### src/rtl/fb_pkg.sv
// Shared framebuffer constants, draw-command opcodes and draw-engine state encoding.
// FB_WIDTH/FB_HEIGHT are also consumed by the VGA display side.
package fb_pkg;

  localparam int unsigned FB_WIDTH  = 40;
  localparam int unsigned FB_HEIGHT = 30;

  localparam logic [1:0] OP_PIXEL = 2'd0;
  localparam logic [1:0] OP_RECT  = 2'd1;
  localparam logic [1:0] OP_CLEAR = 2'd2;

  typedef enum logic [1:0] {
    ST_IDLE,
    ST_SETUP,
    ST_FILL,
    ST_DONE
  } fb_state_t;

endpackage

### src/rtl/fb_clip.sv
// Combinational clip of a draw command to the framebuffer: yields the top-left corner,
// the exclusive right/bottom edges and an empty flag for commands that touch no pixel.
module fb_clip #(
  parameter int unsigned FB_WIDTH  = fb_pkg::FB_WIDTH,
  parameter int unsigned FB_HEIGHT = fb_pkg::FB_HEIGHT,
  parameter int unsigned COORD_W   = 10
) (
  input  logic [1:0]         op,
  input  logic [COORD_W-1:0] x,
  input  logic [COORD_W-1:0] y,
  input  logic [COORD_W-1:0] w,
  input  logic [COORD_W-1:0] h,
  output logic [COORD_W-1:0] x0,
  output logic [COORD_W-1:0] y0,
  output logic [COORD_W:0]   x_end,
  output logic [COORD_W:0]   y_end,
  output logic               empty
);
  import fb_pkg::*;

  localparam logic [COORD_W:0] X_LIM = (COORD_W+1)'(FB_WIDTH);
  localparam logic [COORD_W:0] Y_LIM = (COORD_W+1)'(FB_HEIGHT);

  logic [COORD_W-1:0] bw;
  logic [COORD_W-1:0] bh;
  logic [COORD_W:0]   x_sum;
  logic [COORD_W:0]   y_sum;
  logic               bad_op;

  always_comb begin
    x0     = x;
    y0     = y;
    bw     = w;
    bh     = h;
    bad_op = 1'b0;
    case (op)
      OP_PIXEL: begin
        bw = COORD_W'(1);
        bh = COORD_W'(1);
      end
      OP_RECT:  bad_op = 1'b0;
      OP_CLEAR: begin
        x0 = '0;
        y0 = '0;
        bw = COORD_W'(FB_WIDTH);
        bh = COORD_W'(FB_HEIGHT);
      end
      default:  bad_op = 1'b1;
    endcase
    // One extra bit so x + w cannot wrap back inside the screen.
    x_sum = {1'b0, x0} + {1'b0, bw};
    y_sum = {1'b0, y0} + {1'b0, bh};
    x_end = (x_sum > X_LIM) ? X_LIM : x_sum;
    y_end = (y_sum > Y_LIM) ? Y_LIM : y_sum;
    empty = bad_op || (bw == '0) || (bh == '0) ||
            ({1'b0, x0} >= X_LIM) || ({1'b0, y0} >= Y_LIM);
  end

endmodule

### src/rtl/fb_draw_engine.sv
// Framebuffer drawing engine: accepts PIXEL/RECT/CLEAR commands and emits a clipped,
// raster-order stream of single-pixel writes on the framebuffer write port.
module fb_draw_engine #(
  parameter int unsigned FB_WIDTH  = fb_pkg::FB_WIDTH,
  parameter int unsigned FB_HEIGHT = fb_pkg::FB_HEIGHT,
  parameter int unsigned COORD_W   = 10,
  parameter int unsigned ADDR_W    = 17
) (
  input  logic               clock,
  input  logic               reset_n,
  input  logic               cmd_valid,
  output logic               cmd_ready,
  input  logic [1:0]         cmd_op,
  input  logic [COORD_W-1:0] cmd_x,
  input  logic [COORD_W-1:0] cmd_y,
  input  logic [COORD_W-1:0] cmd_w,
  input  logic [COORD_W-1:0] cmd_h,
  input  logic [2:0]         cmd_color,
  output logic               busy,
  output logic               done,
  output logic               wr_en,
  output logic [ADDR_W-1:0]  wr_addr,
  output logic [2:0]         wr_data
);
  import fb_pkg::*;

  localparam logic [ADDR_W-1:0] ROW_STEP = ADDR_W'(FB_WIDTH);

  fb_state_t          state;
  logic [1:0]         op_q;
  logic [COORD_W-1:0] x_q, y_q, w_q, h_q;
  logic [2:0]         color_q;

  logic [COORD_W-1:0] clip_x0, clip_y0;
  logic [COORD_W:0]   clip_x_end, clip_y_end;
  logic               clip_empty;

  logic [COORD_W-1:0] x_start;
  logic [COORD_W:0]   cur_x, cur_y, x_last, y_last;
  logic [ADDR_W-1:0]  row_base, setup_base;

  fb_clip #(
    .FB_WIDTH (FB_WIDTH),
    .FB_HEIGHT(FB_HEIGHT),
    .COORD_W  (COORD_W)
  ) u_clip (
    .op   (op_q),
    .x    (x_q),
    .y    (y_q),
    .w    (w_q),
    .h    (h_q),
    .x0   (clip_x0),
    .y0   (clip_y0),
    .x_end(clip_x_end),
    .y_end(clip_y_end),
    .empty(clip_empty)
  );

  // The only multiply: once per command, in SETUP.
  assign setup_base = ADDR_W'(clip_y0) * ROW_STEP;

  always_ff @(posedge clock or negedge reset_n) begin
    if (!reset_n) begin
      state     <= ST_IDLE;
      cmd_ready <= 1'b1;
      busy      <= 1'b0;
      done      <= 1'b0;
      wr_en     <= 1'b0;
      wr_addr   <= '0;
      wr_data   <= '0;
      op_q      <= '0;
      x_q       <= '0;
      y_q       <= '0;
      w_q       <= '0;
      h_q       <= '0;
      color_q   <= '0;
      x_start   <= '0;
      cur_x     <= '0;
      cur_y     <= '0;
      x_last    <= '0;
      y_last    <= '0;
      row_base  <= '0;
    end else begin
      case (state)
        ST_IDLE: begin
          if (cmd_valid && cmd_ready) begin
            op_q      <= cmd_op;
            x_q       <= cmd_x;
            y_q       <= cmd_y;
            w_q       <= cmd_w;
            h_q       <= cmd_h;
            color_q   <= cmd_color;
            cmd_ready <= 1'b0;
            busy      <= 1'b1;
            state     <= ST_SETUP;
          end
        end
        ST_SETUP: begin
          x_start  <= clip_x0;
          cur_x    <= {1'b0, clip_x0};
          cur_y    <= {1'b0, clip_y0};
          x_last   <= clip_x_end - (COORD_W+1)'(1);
          y_last   <= clip_y_end - (COORD_W+1)'(1);
          row_base <= setup_base;
          if (clip_empty) begin
            done  <= 1'b1;
            state <= ST_DONE;
          end else begin
            wr_en   <= 1'b1;
            wr_addr <= setup_base + ADDR_W'(clip_x0);
            wr_data <= color_q;
            state   <= ST_FILL;
          end
        end
        ST_FILL: begin
          // The outputs already hold the write at (cur_x, cur_y); pick the next one.
          if (cur_x != x_last) begin
            cur_x   <= cur_x + (COORD_W+1)'(1);
            wr_addr <= wr_addr + ADDR_W'(1);
          end else if (cur_y != y_last) begin
            cur_x    <= {1'b0, x_start};
            cur_y    <= cur_y + (COORD_W+1)'(1);
            row_base <= row_base + ROW_STEP;
            wr_addr  <= row_base + ROW_STEP + ADDR_W'(x_start);
          end else begin
            wr_en <= 1'b0;
            done  <= 1'b1;
            state <= ST_DONE;
          end
        end
        ST_DONE: begin
          done      <= 1'b0;
          busy      <= 1'b0;
          cmd_ready <= 1'b1;
          state     <= ST_IDLE;
        end
        default: state <= ST_IDLE;
      endcase
    end
  end

endmodule

### config.mk
export PLATFORM = asap7
export DESIGN_NAME = fb_draw_engine
export DESIGN_NICKNAME = d
export VERILOG_FILES = /design/src/rtl/fb_pkg.sv /design/src/rtl/fb_clip.sv /design/src/rtl/fb_draw_engine.sv
export SDC_FILE = /design/constraint.sdc
export NUM_CORES = 1
export LEC_CHECK = 0
export BUFFER_PORTS_ARGS = -buffer_cell BUFx2_ASAP7_75t_R
export CAP_MARGIN = 20
export CORE_MARGIN = 1
export CORE_UTILIZATION = 30
export CORNER = WC
export CTS_CLUSTER_DIAMETER = 50
export DETAILED_ROUTE_END_ITERATION = 8
export PLACE_DENSITY = 0.51
export SLEW_MARGIN = 20
export SYNTH_ARGS = -nofsm -noshare
export SYNTH_HDL_FRONTEND = slang
export SYNTH_HIERARCHICAL = 1
export SYNTH_MINIMUM_KEEP_SIZE = 0
export SYNTH_SLANG_ARGS = --single-unit
### constraint.sdc
# times in ps, capacitances in fF
create_clock -name clock -period 1200 [get_ports clock]
set_input_delay 240 -clock clock [delete_from_list [all_inputs] [get_ports clock]]
set_output_delay 240 -clock clock [all_outputs]
set_load 3 [all_outputs]
======== Yosys cells after proc, flatten, opt, wreduce, memory -nomap -nowiden ========
Cells that the tools add are included.
operators by class
  equality and inequality tests ........... 14
  magnitude comparators ................... 4
  bitwise logic cells ..................... 1
  add/subtract/negate cells ............... 10
  multiply operators ...................... 1
  muxes and demuxes ....................... 37
  reductions and logical operators ........ 22
operator list
  kind                   count
  $mux 17                5
  $pmux 17 s2            2
  $mux 11                6
  $pmux 11 s2            2
  $pmux 10 s2            2
  $add 10x10->11         2
  $add 11x1->11 const B  2
  $ne 11x11->1           2
  $sub 11x1->11 const B  2
  $logic_not 10->1       2
  $mux 10                2
  $add 16x10->17         1
  $add 17x1->17 const B  1
  $add 17x10->17         1
  $add 17x6->17 const B  1
  $mul 10x3->13 const B  1
  $ne 2x2->1 const B     6
  $gt 11x5->1 const B    1
  $gt 11x6->1 const B    1
  $ge 10x5->1 const B    1
  $ge 10x6->1 const B    1
  $mux 1                 10
  $reduce_and 3->1       3
  $pmux 2 s4             1
  15 further kinds       31
storage, ports and cells
  bits in registers ....................... 142
  input port bits ......................... 48

======== Logic depth before layout (Yosys ltp) ========
Gate-level depths: netlist (run 1).
  word-level depth ........................ 9
  gate-level depth with buffers ........... 21
  gate-level depth less buffers ........... 17

======== Hierarchy ========
The synthesis (run 1) kept the hierarchy.
modules (own cells, without submodules)
  module          area each (sq um)  instances  sequential area each (sq um)  cells each
  fb_draw_engine  134.442            1          52.692                        999
  fb_clip         27.746             1          0.000                         252

======== Least setup slack after synthesis (run 1) ========
OpenSTA, ideal clock, no wires.
  kind .................................... reg-to-reg
  start ................................... reg op_q[0]
  end ..................................... reg wr_addr[13]
  clock period less this slack ............ 1027.5 ps
  library setup time ...................... 34.3 ps
  required time ........................... 1165.7 ps
  slack ................................... 172.5 ps
  buffers on the path ..................... 4
  stages on the path, launching flop included .. 22
  data arrival time ....................... 993.2 ps
  cell sequence ........................... DFFASRHQNx1 > INVx1 > BUFx6f > INVx1 > NAND2x1 > BUFx2 > BUFx2 > AND2x2 > BUFx2 > AND2x2 > FAx1 > NOR2x1 > FAx1 > XNOR2x2 > XNOR2x2 > XNOR2x2 > FAx1 > OR5x1 > OR3x1 > XNOR2x2 > AO21x1 > OA22x2
RTL lines
  element                                                    RTL line                              text
  start, declared                                            fb_draw_engine.sv:30                  logic [1:0] op_q;
  start signal, assigned                                     fb_draw_engine.sv:87                  op_q <= cmd_op;
  $eq 2x2->1 *                                               fb_clip.sv:36                         case (op)
  $mux 10 *                                                  fb_clip.sv:36
  named net clip_y0[2]                                       fb_draw_engine.sv:34                  logic [COORD_W-1:0] clip_x0, clip_y0;
  $mul 10x3->13 / $ge 10x5->1 (equally long branches)        fb_draw_engine.sv:60, fb_clip.sv:56
  $add 16x10->17 / $logic_or 1x1->1 (equally long branches)  fb_draw_engine.sv:110, fb_clip.sv:56
  $mux 17 / $ne 2x2->1 (equally long branches)               --
  $pmux 17 s2 / $reduce_and 3->1 (equally long branches)     --
  end signal, assigned                                       fb_draw_engine.sv:110                 wr_addr <= setup_base + ADDR_W'(clip_x0);
  end signal, assigned                                       fb_draw_engine.sv:119                 wr_addr <= wr_addr + ADDR_W'(1);
  end signal, assigned                                       fb_draw_engine.sv:124                 wr_addr <= row_base + ROW_STEP + ADDR_W'(x_start);
  end, declared                                              fb_draw_engine.sv:22                  output logic [ADDR_W-1:0] wr_addr,
Mark *: on every way through the listed nets, which the timed path passes. The rest lies on a longest branch. The select of a mux whose other input is x is not followed.
A chain may end at the register's enable or synchronous reset.

======== Worst setup path after layout (run 1) ========
  start ................................... reg op_q[0]
  end ..................................... reg y_last[10]
between the ends
  cells in the longest elaborated chain, start to end .. 6
RTL lines
  element                                               RTL line               text
  $eq 2x2->1 / $logic_not 2->1 (equally long branches)  fb_clip.sv:36
  $pmux 10 s2 / $mux 10 (equally long branches)         fb_clip.sv:36
  $add 10x10->11 *                                      fb_clip.sv:52          y_sum = {1'b0, y0} + {1'b0, bh};
  $gt 11x5->1                                           fb_clip.sv:54          y_end = (y_sum > Y_LIM) ? Y_LIM : y_sum;
  $mux 11 *                                             fb_clip.sv:54
  named net clip_y_end[1]                               fb_draw_engine.sv:35   logic [COORD_W:0] clip_x_end, clip_y_end;
  $sub 11x1->11 *                                       fb_draw_engine.sv:103  y_last <= clip_y_end - (COORD_W+1)'(1);
  end signal, assigned                                  fb_draw_engine.sv:103
  end, declared                                         fb_draw_engine.sv:39   logic [COORD_W:0] cur_x, cur_y, x_last, y_last;
Mark *: on every way through the listed nets, which the timed path passes. The rest lies on a longest branch.

==> metrics.md, run 1 <==
| Metric | Value |
|---|---|
| Syn_area_per_cell | `around 0.13 um^2` |
| Worst reg-to-reg setup slack | `around 130 ps` |
| Final estimated routing congestion in global placement | `around 0.56` |
| Hold Crit Endpoint | `y_last[4]$_DFFE_PN0P_` |
| ANT cells | `0` |
| Final core occ | `0.340` |
| Crit path buffers/inverters | `2` |
| Cell count after synthesis | `between 1,000 and 1,500` |
| WL final | `about 3700 um` |
| Total chip power | `1130 uW` |
| Clock share of power | `0.124` |
| Logic pwr share | `0.667` |
| CTS clock-pin slew for the worst setup and hold paths | `19 ps` |
| Critical path required time | `around 1300 ps` |
| Peak VDD IR | `about 1.9 mV` |
| Slowest stage cell, crit path | `BUFx2` |
| Fin crit share | `0.892` |
| Tightest Hold Check Type | `flop to flop` |
| FF-to-FF path depth | `17` |
| CTS Hold Bufs | `0` |
| Std-Cell Core Area | `approximately 530 um^2` |
| Syn-to-layout area delta | `11.9%` |
| IO buf count | `between 70 and 80` |
| Fin crit period | `1070 ps` |
| WL M4 | `between 200 and 300 um` |
| Cell variety after synth | `43` |
| Mapped Area | `around 160 um^2` |
| Die height | `25.3 um` |
| Area fraction of the dominant cell type after synthesis | `0.325` |
| Via density per instance | `~7.3` |
| Fill cell count | `2,577` |
| Setup TNS | `0 ps` |
| Switching Fraction | `0.419` |
| Initial DRC Count | `258` |
| Die ar. | `638 um^2` |
| Dpl cell area | `174 um^2` |
| Number of global-route vias before repair | `roughly 10,000` |
| Static Leak | `~1.7 uW` |
| Area contributors post-synth | `DFFASRHQNx1 32%, AO21x1 8.7%, XOR2x2 6.1%` |
| M3 wire len | `~1800 um` |
| First-pass GRT wire length | `around 5700 um` |
| Total grt overflow | `0` |
| R2R Path End | `y_last[10]$_DFFE_PN0P_` |
| Hold-critical path depth | `1` |
| Clk sink count | `between 100 and 150` |
| Main synth FF type | `DFFASRHQNx1` |
| Cell internal pwr | `655 uW` |
| Total number of vias | `11,756` |
| Sequential Power Share | `0.209` |
| Cell with the most instances after synthesis | `AO21x1` |
| CP Data Arrival Time | `between 1000 and 1500 ps` |
| Worst Setup Start Kind | `flop` |
| Synth top cells by count | `161 x AO21x1, 149 x INVx1, 139 x DFFASRHQNx1, 81 x NOR2x1, 76 x BUFx2` |
| Final hold vios | `0` |
| Ys async rst share | `1.00` |
| Hold slack | `roughly 87 ps` |
| CP Capture Type | `flop` |
| Seq/Total Area, Yosys | `0.325` |
| Fin nets | `approximately 1,500` |
| DP HPWL | `2760 um` |
| Largest net degree at the start of global routing | `76` |
| Synth Warn # | `33` |
| Switching pwr | `around 470 uW` |
| Bufs on Longest Clock Path | `2` |
| I/O Pins | `72` |
| Crit-path most repeated cell | `OR3x1` |
| ANT nets after route | `0` |
| M2 WL | `approximately 1600 um` |
| Headroom to the max-slew limit | `0.283` |
| H-tree levels | `4` |
| Final setup viols | `0` |
| Resize count post-CTS | `0` |
| Synth area leader | `DFFASRHQNx1` |
| Root Buffer Master | `BUFx8` |
| Fmax | `slightly above 0.9 GHz` |
| Slew Limit Fails | `0` |
| Num rows | `85` |
| RSZ-0062 raised after global routing | `no` |
| Worst path top cell family by delay | `simple AND/OR/NAND/NOR gates` |
| Fin area | `approximately 180 um^2` |
| Cts bufs inserted | `17` |
| Clock skew | `9.42 ps` |
| Clock Latency Late Sink | `approximately 120 ps` |
| Synthesized flop and latch total | `around 140` |
| Status | `completed` |
| CP max FO | `30` |
| Layout cell share with drive strength beyond 1 | `0.305` |
| Kind of critical path | `flop to flop` |
| Die Wd | `between 20 and 30 um` |
| Power per cell area | `slightly above 6000 nW/um^2` |
| Residual DRC | `0` |
| Starting Density | `0.304` |
| Crit-path max cell delay | `about 110 ps` |
| Cell Chain, Critical Path | `INVx2 > BUFx2 > OR2x2 > OA22x2 > OA21x2 > OA211x2 > AO21x1 > XNOR2x2 > AND4x1 > NAND3x1 > OR3x1 > OR3x1 > OR3x1 > OR3x1 > OR2x2 > XNOR2x2 > OA21x2` |
| Worst-Margin Slew | `around 230 ps` |
| Reg-to-reg startpoint | `op_q[0]$_DFFE_PN0P_` |
| Drt wl/cell | `2.31 um` |
| Max-cap violation count | `0` |
| All-Layer GR Usage | `0.0708` |
| CTS tree | `built` |
| First-pass DRT Iterations | `4` |
| HP Start | `y_last[4]$_DFFE_PN0P_` |
| Setup bufs post-CTS | `0` |
[sequential cells by signal, summed over array words and instances (netlist names), 2 cells and up]
register	count
color_q	3
cur_x	11
cur_y	11
h_q	10
op_q	2
row_base	14
state	2
w_q	10
wr_addr	17
wr_data	3
x_last	11
x_q	10
x_start	10
y_last	11
y_q	10
[through the flow]
stage,worst slack (ps),cells
global placement,149,1575
detailed placement,136,1579
floorplan,173,1399
finish,130,1611
global route,92.3,1611
CTS,126,1611
[layer usage]
metal  vias up  share of wire  track usage
M1        4481              -            -
M2        6764           0.44        0.179
M3         472           0.47        0.134
M4          39          0.075       0.0226
M5           0          0.012       0.0114
M6           0              0            0
M7           -              0            0
[cells in the final DEF, fill, tap and decap left out, types with 45 or more instances in the layout]
cell,count
NAND2x1,54
XOR2x2,62
AND2x2,55
AO21x1,161
TIEHIx1,139
AND3x1,48
BUFx2,84
NOR2x1,81
OA21x2,55
XNOR2x2,56
INVx1,148
DFFASRHQNx1,139
OR3x1,45
[worst max path at each step]
stage	startpoint	endpoint	depth (start not counted)
after floorplan	op_q[0]$_DFFE_PN0P_	wr_addr[13]$_DFFE_PN0P_	21
after global placement	op_q[0]$_DFFE_PN0P_	y_last[10]$_DFFE_PN0P_	17
after detailed placement	op_q[0]$_DFFE_PN0P_	y_last[10]$_DFFE_PN0P_	17
after CTS	op_q[0]$_DFFE_PN0P_	y_last[10]$_DFFE_PN0P_	17
after global routing	op_q[0]$_DFFE_PN0P_	y_last[10]$_DFFE_PN0P_	17
final	op_q[0]$_DFFE_PN0P_	y_last[10]$_DFFE_PN0P_	17
[power by group through the flow]
| stage | Clock, uW | Combinational, uW | Sequential (uW) |
|---|---|---|---|
| after floorplan | 0 | 678 | 226 |
| after global placement | 0 | 749 | 238 |
| after detailed placement | 0 | 753 | 239 |
| after CTS | 142 | 754 | 237 |
| after global routing | 146 | 793 | 241 |
| final | 140 | 753 | 237 |
[final cells by class]
type                    instances  area [um^2]  area share
repair buffers                 93         7.17      0.0395
multi-input cells             878         96.6       0.532
flip-flops and latches        139         52.7       0.290
well taps                     170         4.96      0.0273
clock inverters                12         1.08     0.00595
tie cells                     150         6.56      0.0362
inverters                     149         6.53      0.0360
clock buffers                  20         5.86      0.0323
[worst reg2reg max path, stage delays in order (launching register included)]
cell	delay (ps)
DFFASRHQNx1	104
INVx2	57
BUFx2	110
OR2x2	85
OA22x2	51
OA21x2	35
OA211x2	44
AO21x1	33
XNOR2x2	33
AND4x1	76
NAND3x1	37
OR3x1	65
OR3x1	65
OR3x1	65
OR3x1	60
OR2x2	41
XNOR2x2	42
OA21x2	29
[cells by family after synthesis]
logic type / after synthesis / share of synthesized area
buffers and inverters: 232 / 0.0792
XOR/XNOR: 121 / 0.120
other: 2 / 0.000539
flip-flops: 139 / 0.325
adder cells (fa/ha/maj): 18 / 0.0168
AND/OR/NAND/NOR: 350 / 0.198
AO/OA/AOI/OAI: 389 / 0.261
Power figures use the tool's default switching activity.
==> run 2, diff against run 1 <==
--- a/config.mk
+++ b/config.mk
@@ -7,6 +7,7 @@
 export LEC_CHECK = 0
 export BUFFER_PORTS_ARGS = -buffer_cell BUFx2_ASAP7_75t_R
 export CAP_MARGIN = 20
+export CORE_ASPECT_RATIO = 0.9
 export CORE_MARGIN = 1
 export CORE_UTILIZATION = 30
 export CORNER = WC
==> run 2 against run 1 <==
- cell count fell by 0.87%
- flip-flop and latch count is the same
- cell area down 0.15%
- setup slack gained 10 ps
- worst hold slack better by 0.46 ps
- critical path depth fell by 1
- critical endpoint unchanged
- register-to-register slack better by 10 ps
- routed wire length rose by 1.8%
- clock skew increased by 0.69 ps
- global-route usage is 0.11 points higher
- largest power group unchanged
- largest cell class unchanged
- via count rose by 0.61%
- combinational power about the same
==> metrics.md, run 2 (synthesized netlist as in run 1, its figures left out) <==
| Metric | Value |
|---|---|
| Worst Setup Start Kind | `flop` |
| Clock skew | `10.1 ps (+0.686 ps)` |
| Root Buffer Master | `BUFx8` |
| Final estimated routing congestion in global placement | `0.568 (+2.0%)` |
| CP Data Arrival Time | `1141 ps (-9 ps)` |
| Die Wd | `26.5 um (+5.0%)` |
| Die height | `24.1 um (-4.7%)` |
| Fin nets | `1,475 (-0.41%)` |
| CTS tree | `built` |
| Starting Density | `0.303 (-0.00119)` |
| ANT cells | `0 (unchanged)` |
| Max-cap violation count | `0 (unchanged)` |
| Slew Limit Fails | `0 (unchanged)` |
| Die ar. | `638 um^2 (about the same)` |
| WL final | `3780 um (+1.8%)` |
| Setup TNS | `0 ps (unchanged)` |
| Kind of critical path | `flop to flop` |
| Fin crit share | `0.884 (-0.00835)` |
| Drt wl/cell | `2.37 um (+2.7%)` |
| Layout cell share with drive strength beyond 1 | `0.302 (-0.00290)` |
| Worst-Margin Slew | `240 ps (+10.7 ps)` |
| First-pass DRT Iterations | `4 (unchanged)` |
| Worst Setup EP | `y_last[10]$_DFFE_PN0P_` |
| H-tree levels | `4 (unchanged)` |
| CTS Hold Bufs | `0 (unchanged)` |
| WL M4 | `287 um (+3.6%)` |
| CTS clock-pin slew for the worst setup and hold paths | `19 ps (about the same)` |
| Final setup viols | `0 (unchanged)` |
| Most common cell after layout, fill and taps aside | `AO21x1` |
| Status | `completed` |
| R2R Path End | `y_last[10]$_DFFE_PN0P_` |
| Fin crit period | `1060 ps (-10.0 ps)` |
| DP HPWL | `2810 um (+1.8%)` |
| ANT nets after route | `0 (unchanged)` |
| FF-to-FF path depth | `16 (-1)` |
| Biggest regs | `wr_addr x17, row_base x14` |
| I/O Pins | `72 (unchanged)` |
| RSZ-0062 raised after global routing | `no` |
| Final hold vios | `0 (unchanged)` |
| Syn-to-layout area delta | `11.7%` |
| Cell count after placement | `1,565 (-0.89%)` |
| Std-Cell Core Area | `535 um^2 (+0.39%)` |
| Worst reg-to-reg setup slack | `140 ps (+10 ps)` |
| Num rows | `81 (-4.7%)` |
| IO buf count | `71 (unchanged)` |
| Setup bufs post-CTS | `0 (unchanged)` |
| Total grt overflow | `0 (unchanged)` |
| Residual DRC | `0 (unchanged)` |
| Cts bufs inserted | `17 (unchanged)` |
| Bufs on Longest Clock Path | `2 (unchanged)` |
| Tightest Hold Check Type | `flop to flop` |
| Critical path required time | `1281 ps (about the same)` |
| Total number of vias | `11,828 (+0.61%)` |
| CP max FO | `20 (-33%)` |
| GRT busiest layer | `M2` |
| Initial DRC Count | `296 (+15%)` |
| Headroom to the max-slew limit | `0.249 (-0.0333)` |
| Static Leak | `1.74 uW (-0.19%)` |
| Number of global-route vias before repair | `10,569 (+0.82%)` |
| All-Layer GR Usage | `0.0718 (+0.00108)` |
| Via density per instance | `7.41 (+1.5%)` |
| M3 wire len | `1730 um (-1.4%)` |
| Worst Setup SP | `op_q[0]$_DFFE_PN0P_` |
| Reg-to-reg startpoint | `op_q[0]$_DFFE_PN0P_` |
| M2 Use GR | `0.188 (+0.00948)` |
| Largest net degree at the start of global routing | `74 (-2.6%)` |
| M3 Track Usage GR | `0.132 (-0.00152)` |
| Peak VDD IR | `1.81 mV (-5.0%)` |
| Resize count post-CTS | `0 (unchanged)` |
| Finished Layout Cells | `1,597 (-0.87%)` |
| First-pass GRT wire length | `5830 um (+1.4%)` |
| Power per cell area | `6270 nW/um^2 (+0.73%)` |
| Largest Register | `wr_addr` |
| Clk sink count | `139 (unchanged)` |
| M2 WL | `1720 um (+4.6%)` |
| Fmax | `0.943 GHz (+0.95%)` |
| GRT M4 Usage | `0.0199 (-0.00265)` |
| CP Capture Type | `flop` |
| Commonest non-fill, non-tap cells in the layout | `161 x AO21x1, 148 x INVx1, 139 x DFFASRHQNx1, 139 x TIEHIx1, 81 x NOR2x1` |
| Clock Latency Late Sink | `117 ps (about the same)` |
| Max reg flops | `17 (unchanged)` |
-- run 2: layer usage --
layer | up-vias | part of all wire
M1 | 4470 | -
M2 | 6756 | 0.45
M3 | 558 | 0.46
M4 | 44 | 0.076
M5 | 0 | 0.013
M6 | 0 | 0
M7 | - | 0
-- run 2: report_power, final --
part	switching, uW	internal, uW	leakage [uW]	total [uW]
Clock	54.4	90.7	0.151	145
Combinational	368	384	1.25	754
Sequential	53.2	184	0.334	237
Total	476	659	1.74	1140
-- run 2: per-stage QoR --
| stage | area, um^2 | worst slack, ps | utilization | power (uW) | hold WS, ps |
|---|---|---|---|---|---|
| finish | 181 | 140 | 0.339 | 1140 | 87.4 |
| global route | 181 | 113 | 0.339 | 1190 | 90.7 |
| CTS | 181 | 141 | 0.339 | 1140 | 88.6 |
| detailed placement | 174 | 147 | 0.325 | 992 | 88.7 |
| global placement | 173 | 158 | 0.324 | 989 | 87.9 |
| floorplan | 169 | 173 | - | 904 | 84.1 |
-- run 2: cell type report --
cell class              instances  area [um^2]
clock inverters                10         1.15
fillers                      2639          354
flip-flops and latches        139         52.7
inverters                     149         6.53
repair buffers                 87         6.65
tie cells                     150         6.56
well taps                     162         4.72
multi-input cells             878         96.6
clock buffers                  22         6.27
-- run 2: worst max-delay path: stages (launching register included) --
cell	delay, ps
DFFASRHQNx1	104
INVx2	65
NOR2x1	96
AO32x1	78
OR2x2	41
AO32x1	49
AO22x1	58
XNOR2x2	50
AND4x1	78
NAND3x1	36
OR3x1	64
OR3x1	65
OR3x1	65
OR3x1	59
OR2x2	40
XNOR2x2	42
OA21x2	29
-- run 2: worst min-delay path by stage --
stage                          start  slack [ps]                    end  cells past startpoint
4_1_cts        y_last[3]$_DFFE_PN0P_          89  y_last[3]$_DFFE_PN0P_                      1
3_5_place_dp   y_last[3]$_DFFE_PN0P_          89  y_last[3]$_DFFE_PN0P_                      1
6_report       y_last[3]$_DFFE_PN0P_          87  y_last[3]$_DFFE_PN0P_                      1
3_3_place_gp   y_last[8]$_DFFE_PN0P_          88  y_last[8]$_DFFE_PN0P_                      1
5_1_grt        y_last[3]$_DFFE_PN0P_          91  y_last[3]$_DFFE_PN0P_                      1
2_1_floorplan  x_last[3]$_DFFE_PN0P_          84  x_last[3]$_DFFE_PN0P_                      1
==> run 3, diff against run 2 <==
--- a/config.mk
+++ b/config.mk
@@ -13,7 +13,7 @@
 export CORNER = WC
 export CTS_CLUSTER_DIAMETER = 50
 export DETAILED_ROUTE_END_ITERATION = 8
-export PLACE_DENSITY = 0.51
+export RECOVER_POWER = 100
 export SLEW_MARGIN = 20
 export SYNTH_ARGS = -nofsm -noshare
 export SYNTH_HDL_FRONTEND = slang
==> run 3 against run 2 <==
- the flow now finishes with violations (slew limit)
- routed wire length shrank 4.3%
- clock skew grew 0.96 ps
- critical path depth is the same
- setup slack gained 21 ps
- critical endpoint is now x_last[10]$_DFFE_PN0P_
- power is essentially flat
- largest cell class unchanged
==> metrics.md, run 3 (synthesized netlist as in run 1, its figures left out) <==
| Metric | Value |
|---|---|
| Status | `finished with violations` |
| Failing checks | `slew limit` |
| Commonest non-fill, non-tap cells in the layout | `161 x AO21x1, 148 x INVx1, 139 x DFFASRHQNx1, 139 x TIEHIx1, 87 x BUFx2` |
| Residual DRC | `0 (unchanged)` |
| Multi-input gate area | `96.6 um^2 (unchanged)` |
| Fill cell count | `2,472 (-6.3%)` |
| ANT nets after route | `0 (unchanged)` |
| FF/Latch Area | `52.7 um^2 (unchanged)` |
| Power per cell area | `6270 nW/um^2 (about the same)` |
| CTS Hold Bufs | `0 (unchanged)` |
| Final setup viols | `0 (unchanged)` |
| Worst reg-to-reg setup slack | `161 ps (+21 ps)` |
| Cell Chain, Critical Path | `INVx2 > BUFx2 > AO33x2 > OA211x2 > AO32x1 > OA21x2 > XOR2x2 > OR5x1 > NOR2x1 > OR3x1 > OR3x1 > OR3x1 > OR3x1 > OR2x2 > XNOR2x2 > OA21x2` |
| Layout cell share with drive strength beyond 1 | `0.303 (+0.000486)` |
| HP Start | `x_last[0]$_DFFE_PN0P_` |
| Syn-to-layout area delta | `11.6% (about the same)` |
| IO buf count | `71 (unchanged)` |
| Worst Setup SP | `op_q[0]$_DFFE_PN0P_` |
| RSZ-0062 raised after global routing | `no` |
| Max reg flops | `17 (unchanged)` |
| CP Data Arrival Time | `1117 ps (-24 ps)` |
| Number of global-route vias before repair | `10,437 (-1.2%)` |
| Die Wd | `26.5 um (unchanged)` |
| ANT cells | `0 (unchanged)` |
| WL final | `3620 um (-4.3%)` |
| WL M4 | `321 um (+12%)` |
| R2R Path End | `x_last[10]$_DFFE_PN0P_` |
| M2 WL | `1600 um (-7.2%)` |
| Kind of critical path | `flop to flop` |
| Starting Density | `0.303 (unchanged)` |
| Worst Setup Start Kind | `flop` |
| All-Layer GR Usage | `0.0683 (-0.00355)` |
| Clock Latency Late Sink | `117 ps (about the same)` |
| Clk sink count | `139 (unchanged)` |
| Critical path required time | `1278 ps (-3 ps)` |
| Most common cell after layout, fill and taps aside | `AO21x1` |
| Worst Setup EP | `x_last[10]$_DFFE_PN0P_` |
| I/O Pins | `72 (unchanged)` |
| Final estimated routing congestion in global placement | `0.562 (-1.0%)` |
| Reg-to-reg startpoint | `op_q[0]$_DFFE_PN0P_` |
| Via density per instance | `7.53 (+1.6%)` |
| Die height | `24.1 um (unchanged)` |
| First-pass DRT Iterations | `4 (unchanged)` |
| CTS tree | `built` |
| Setup Slack @ Placement | `173 ps (+25.7 ps)` |
| Final hold vios | `0 (unchanged)` |
| Worst Setup Slack, final | `161 ps (+21.3 ps)` |
| Fin crit period | `1039 ps (-21.3 ps)` |
| Static Leak | `1.74 uW (about the same)` |
| Setup TNS | `0 ps (unchanged)` |
| Std-Cell Core Area | `535 um^2 (unchanged)` |
| Finished Layout Cells | `1,598 (+0.063%)` |
| Largest Register | `wr_addr` |
| Initial DRC Count | `368 (+24%)` |
| Resize count post-CTS | `0 (unchanged)` |
| Peak VDD IR | `2.02 mV (+12%)` |
| Root Buffer Master | `BUFx8` |
| DP HPWL | `2690 um (-4.2%)` |
| Fin nets | `1,477 (+0.14%)` |
| Cell count after placement | `1,567 (+0.13%)` |
| Total number of vias | `12,030 (+1.7%)` |
| First-pass GRT wire length | `5620 um (-3.6%)` |
| Die ar. | `638 um^2 (unchanged)` |
| Final core occ | `0.338 (about the same)` |
| CP max FO | `30 (+50%)` |
| CTS clock-pin slew for the worst setup and hold paths | `18 ps (about the same)` |
| Drt wl/cell | `2.27 um (-4.4%)` |
| Worst-Margin Slew | `462 ps (+222 ps)` |
| Total grt overflow | `0 (unchanged)` |
| Num rows | `81 (unchanged)` |
| Crit-path most repeated cell | `OR3x1` |
| Max-cap violation count | `0 (unchanged)` |
| Headroom to the max-slew limit | `-0.445 (-0.694)` |
| Setup bufs post-CTS | `0 (unchanged)` |
| Hold slack | `86.9 ps (-0.449 ps)` |
| FF-to-FF path depth | `16 (unchanged)` |
| Slowest stage cell, crit path | `BUFx2` |
| CP Capture Type | `flop` |
| M3 wire len | `1640 um (-5.2%)` |
| Bufs on Longest Clock Path | `2 (unchanged)` |
| Fmax | `0.963 GHz (+2.1%)` |
| Fin crit share | `0.866 (-0.0178)` |
| Crit-path max cell delay | `97 ps (-6 ps)` |
| Biggest regs | `wr_addr x17, row_base x14` |
| Tightest Hold Check Type | `flop to flop` |
| Slew Limit Fails | `182 (+182)` |
| Cts bufs inserted | `17 (unchanged)` |
| Clock skew | `11.1 ps (+0.958 ps)` |
| H-tree levels | `4 (unchanged)` |
| Largest net degree at the start of global routing | `68 (-8.1%)` |
## run 3: routing by layer
layer / share of wire / GRT usage
M3: 0.45 / 0.122
M2: 0.44 / 0.182
M6: 0.00055 / 0
M7: 0 / 0
M4: 0.089 / 0.0179
M5: 0.017 / 0.0149
## run 3: worst max-delay path, delay by kind of cell (launching register included)
family	cells	cell delay (ps)
flops	1	96
compound gates	5	278
buf+inv	2	145
simple gates	7	379
xor+xnor	2	94
## run 3: final cells by class
cell class / count / share of cell area
clock buffer: 25 / 0.0380
tap: 162 / 0.0261
clock inverter: 6 / 0.00298
multi-input combinational: 878 / 0.533
tie: 150 / 0.0362
timing repair buffer: 89 / 0.0362
sequential: 139 / 0.291
inverter: 149 / 0.0361
## run 3: metrics by stage
step,area [um^2],total power [uW]
after CTS,181,1140
final,181,1140
after floorplan,169,904
after detailed placement,174,988
after global placement,173,982
after global routing,181,1180
## run 3: how the worst min path moves through the flow
stage / to / slack (ps) / cells past startpoint
after floorplan: x_last[3]$_DFFE_PN0P_ / 84 / 1
after global placement: y_last[4]$_DFFE_PN0P_ / 87 / 1
after detailed placement: y_last[4]$_DFFE_PN0P_ / 88 / 1
after CTS: y_last[4]$_DFFE_PN0P_ / 88 / 1
after global routing: y_last[4]$_DFFE_PN0P_ / 90 / 1
final: x_last[0]$_DFFE_PN0P_ / 87 / 1
## run 3: where the power goes
part	switching [uW]	internal [uW]	leakage [uW]
Sequential	52.8	184	0.334
Combinational	365	385	1.24
Clock	50.2	97.2	0.157
Total	469	666	1.74
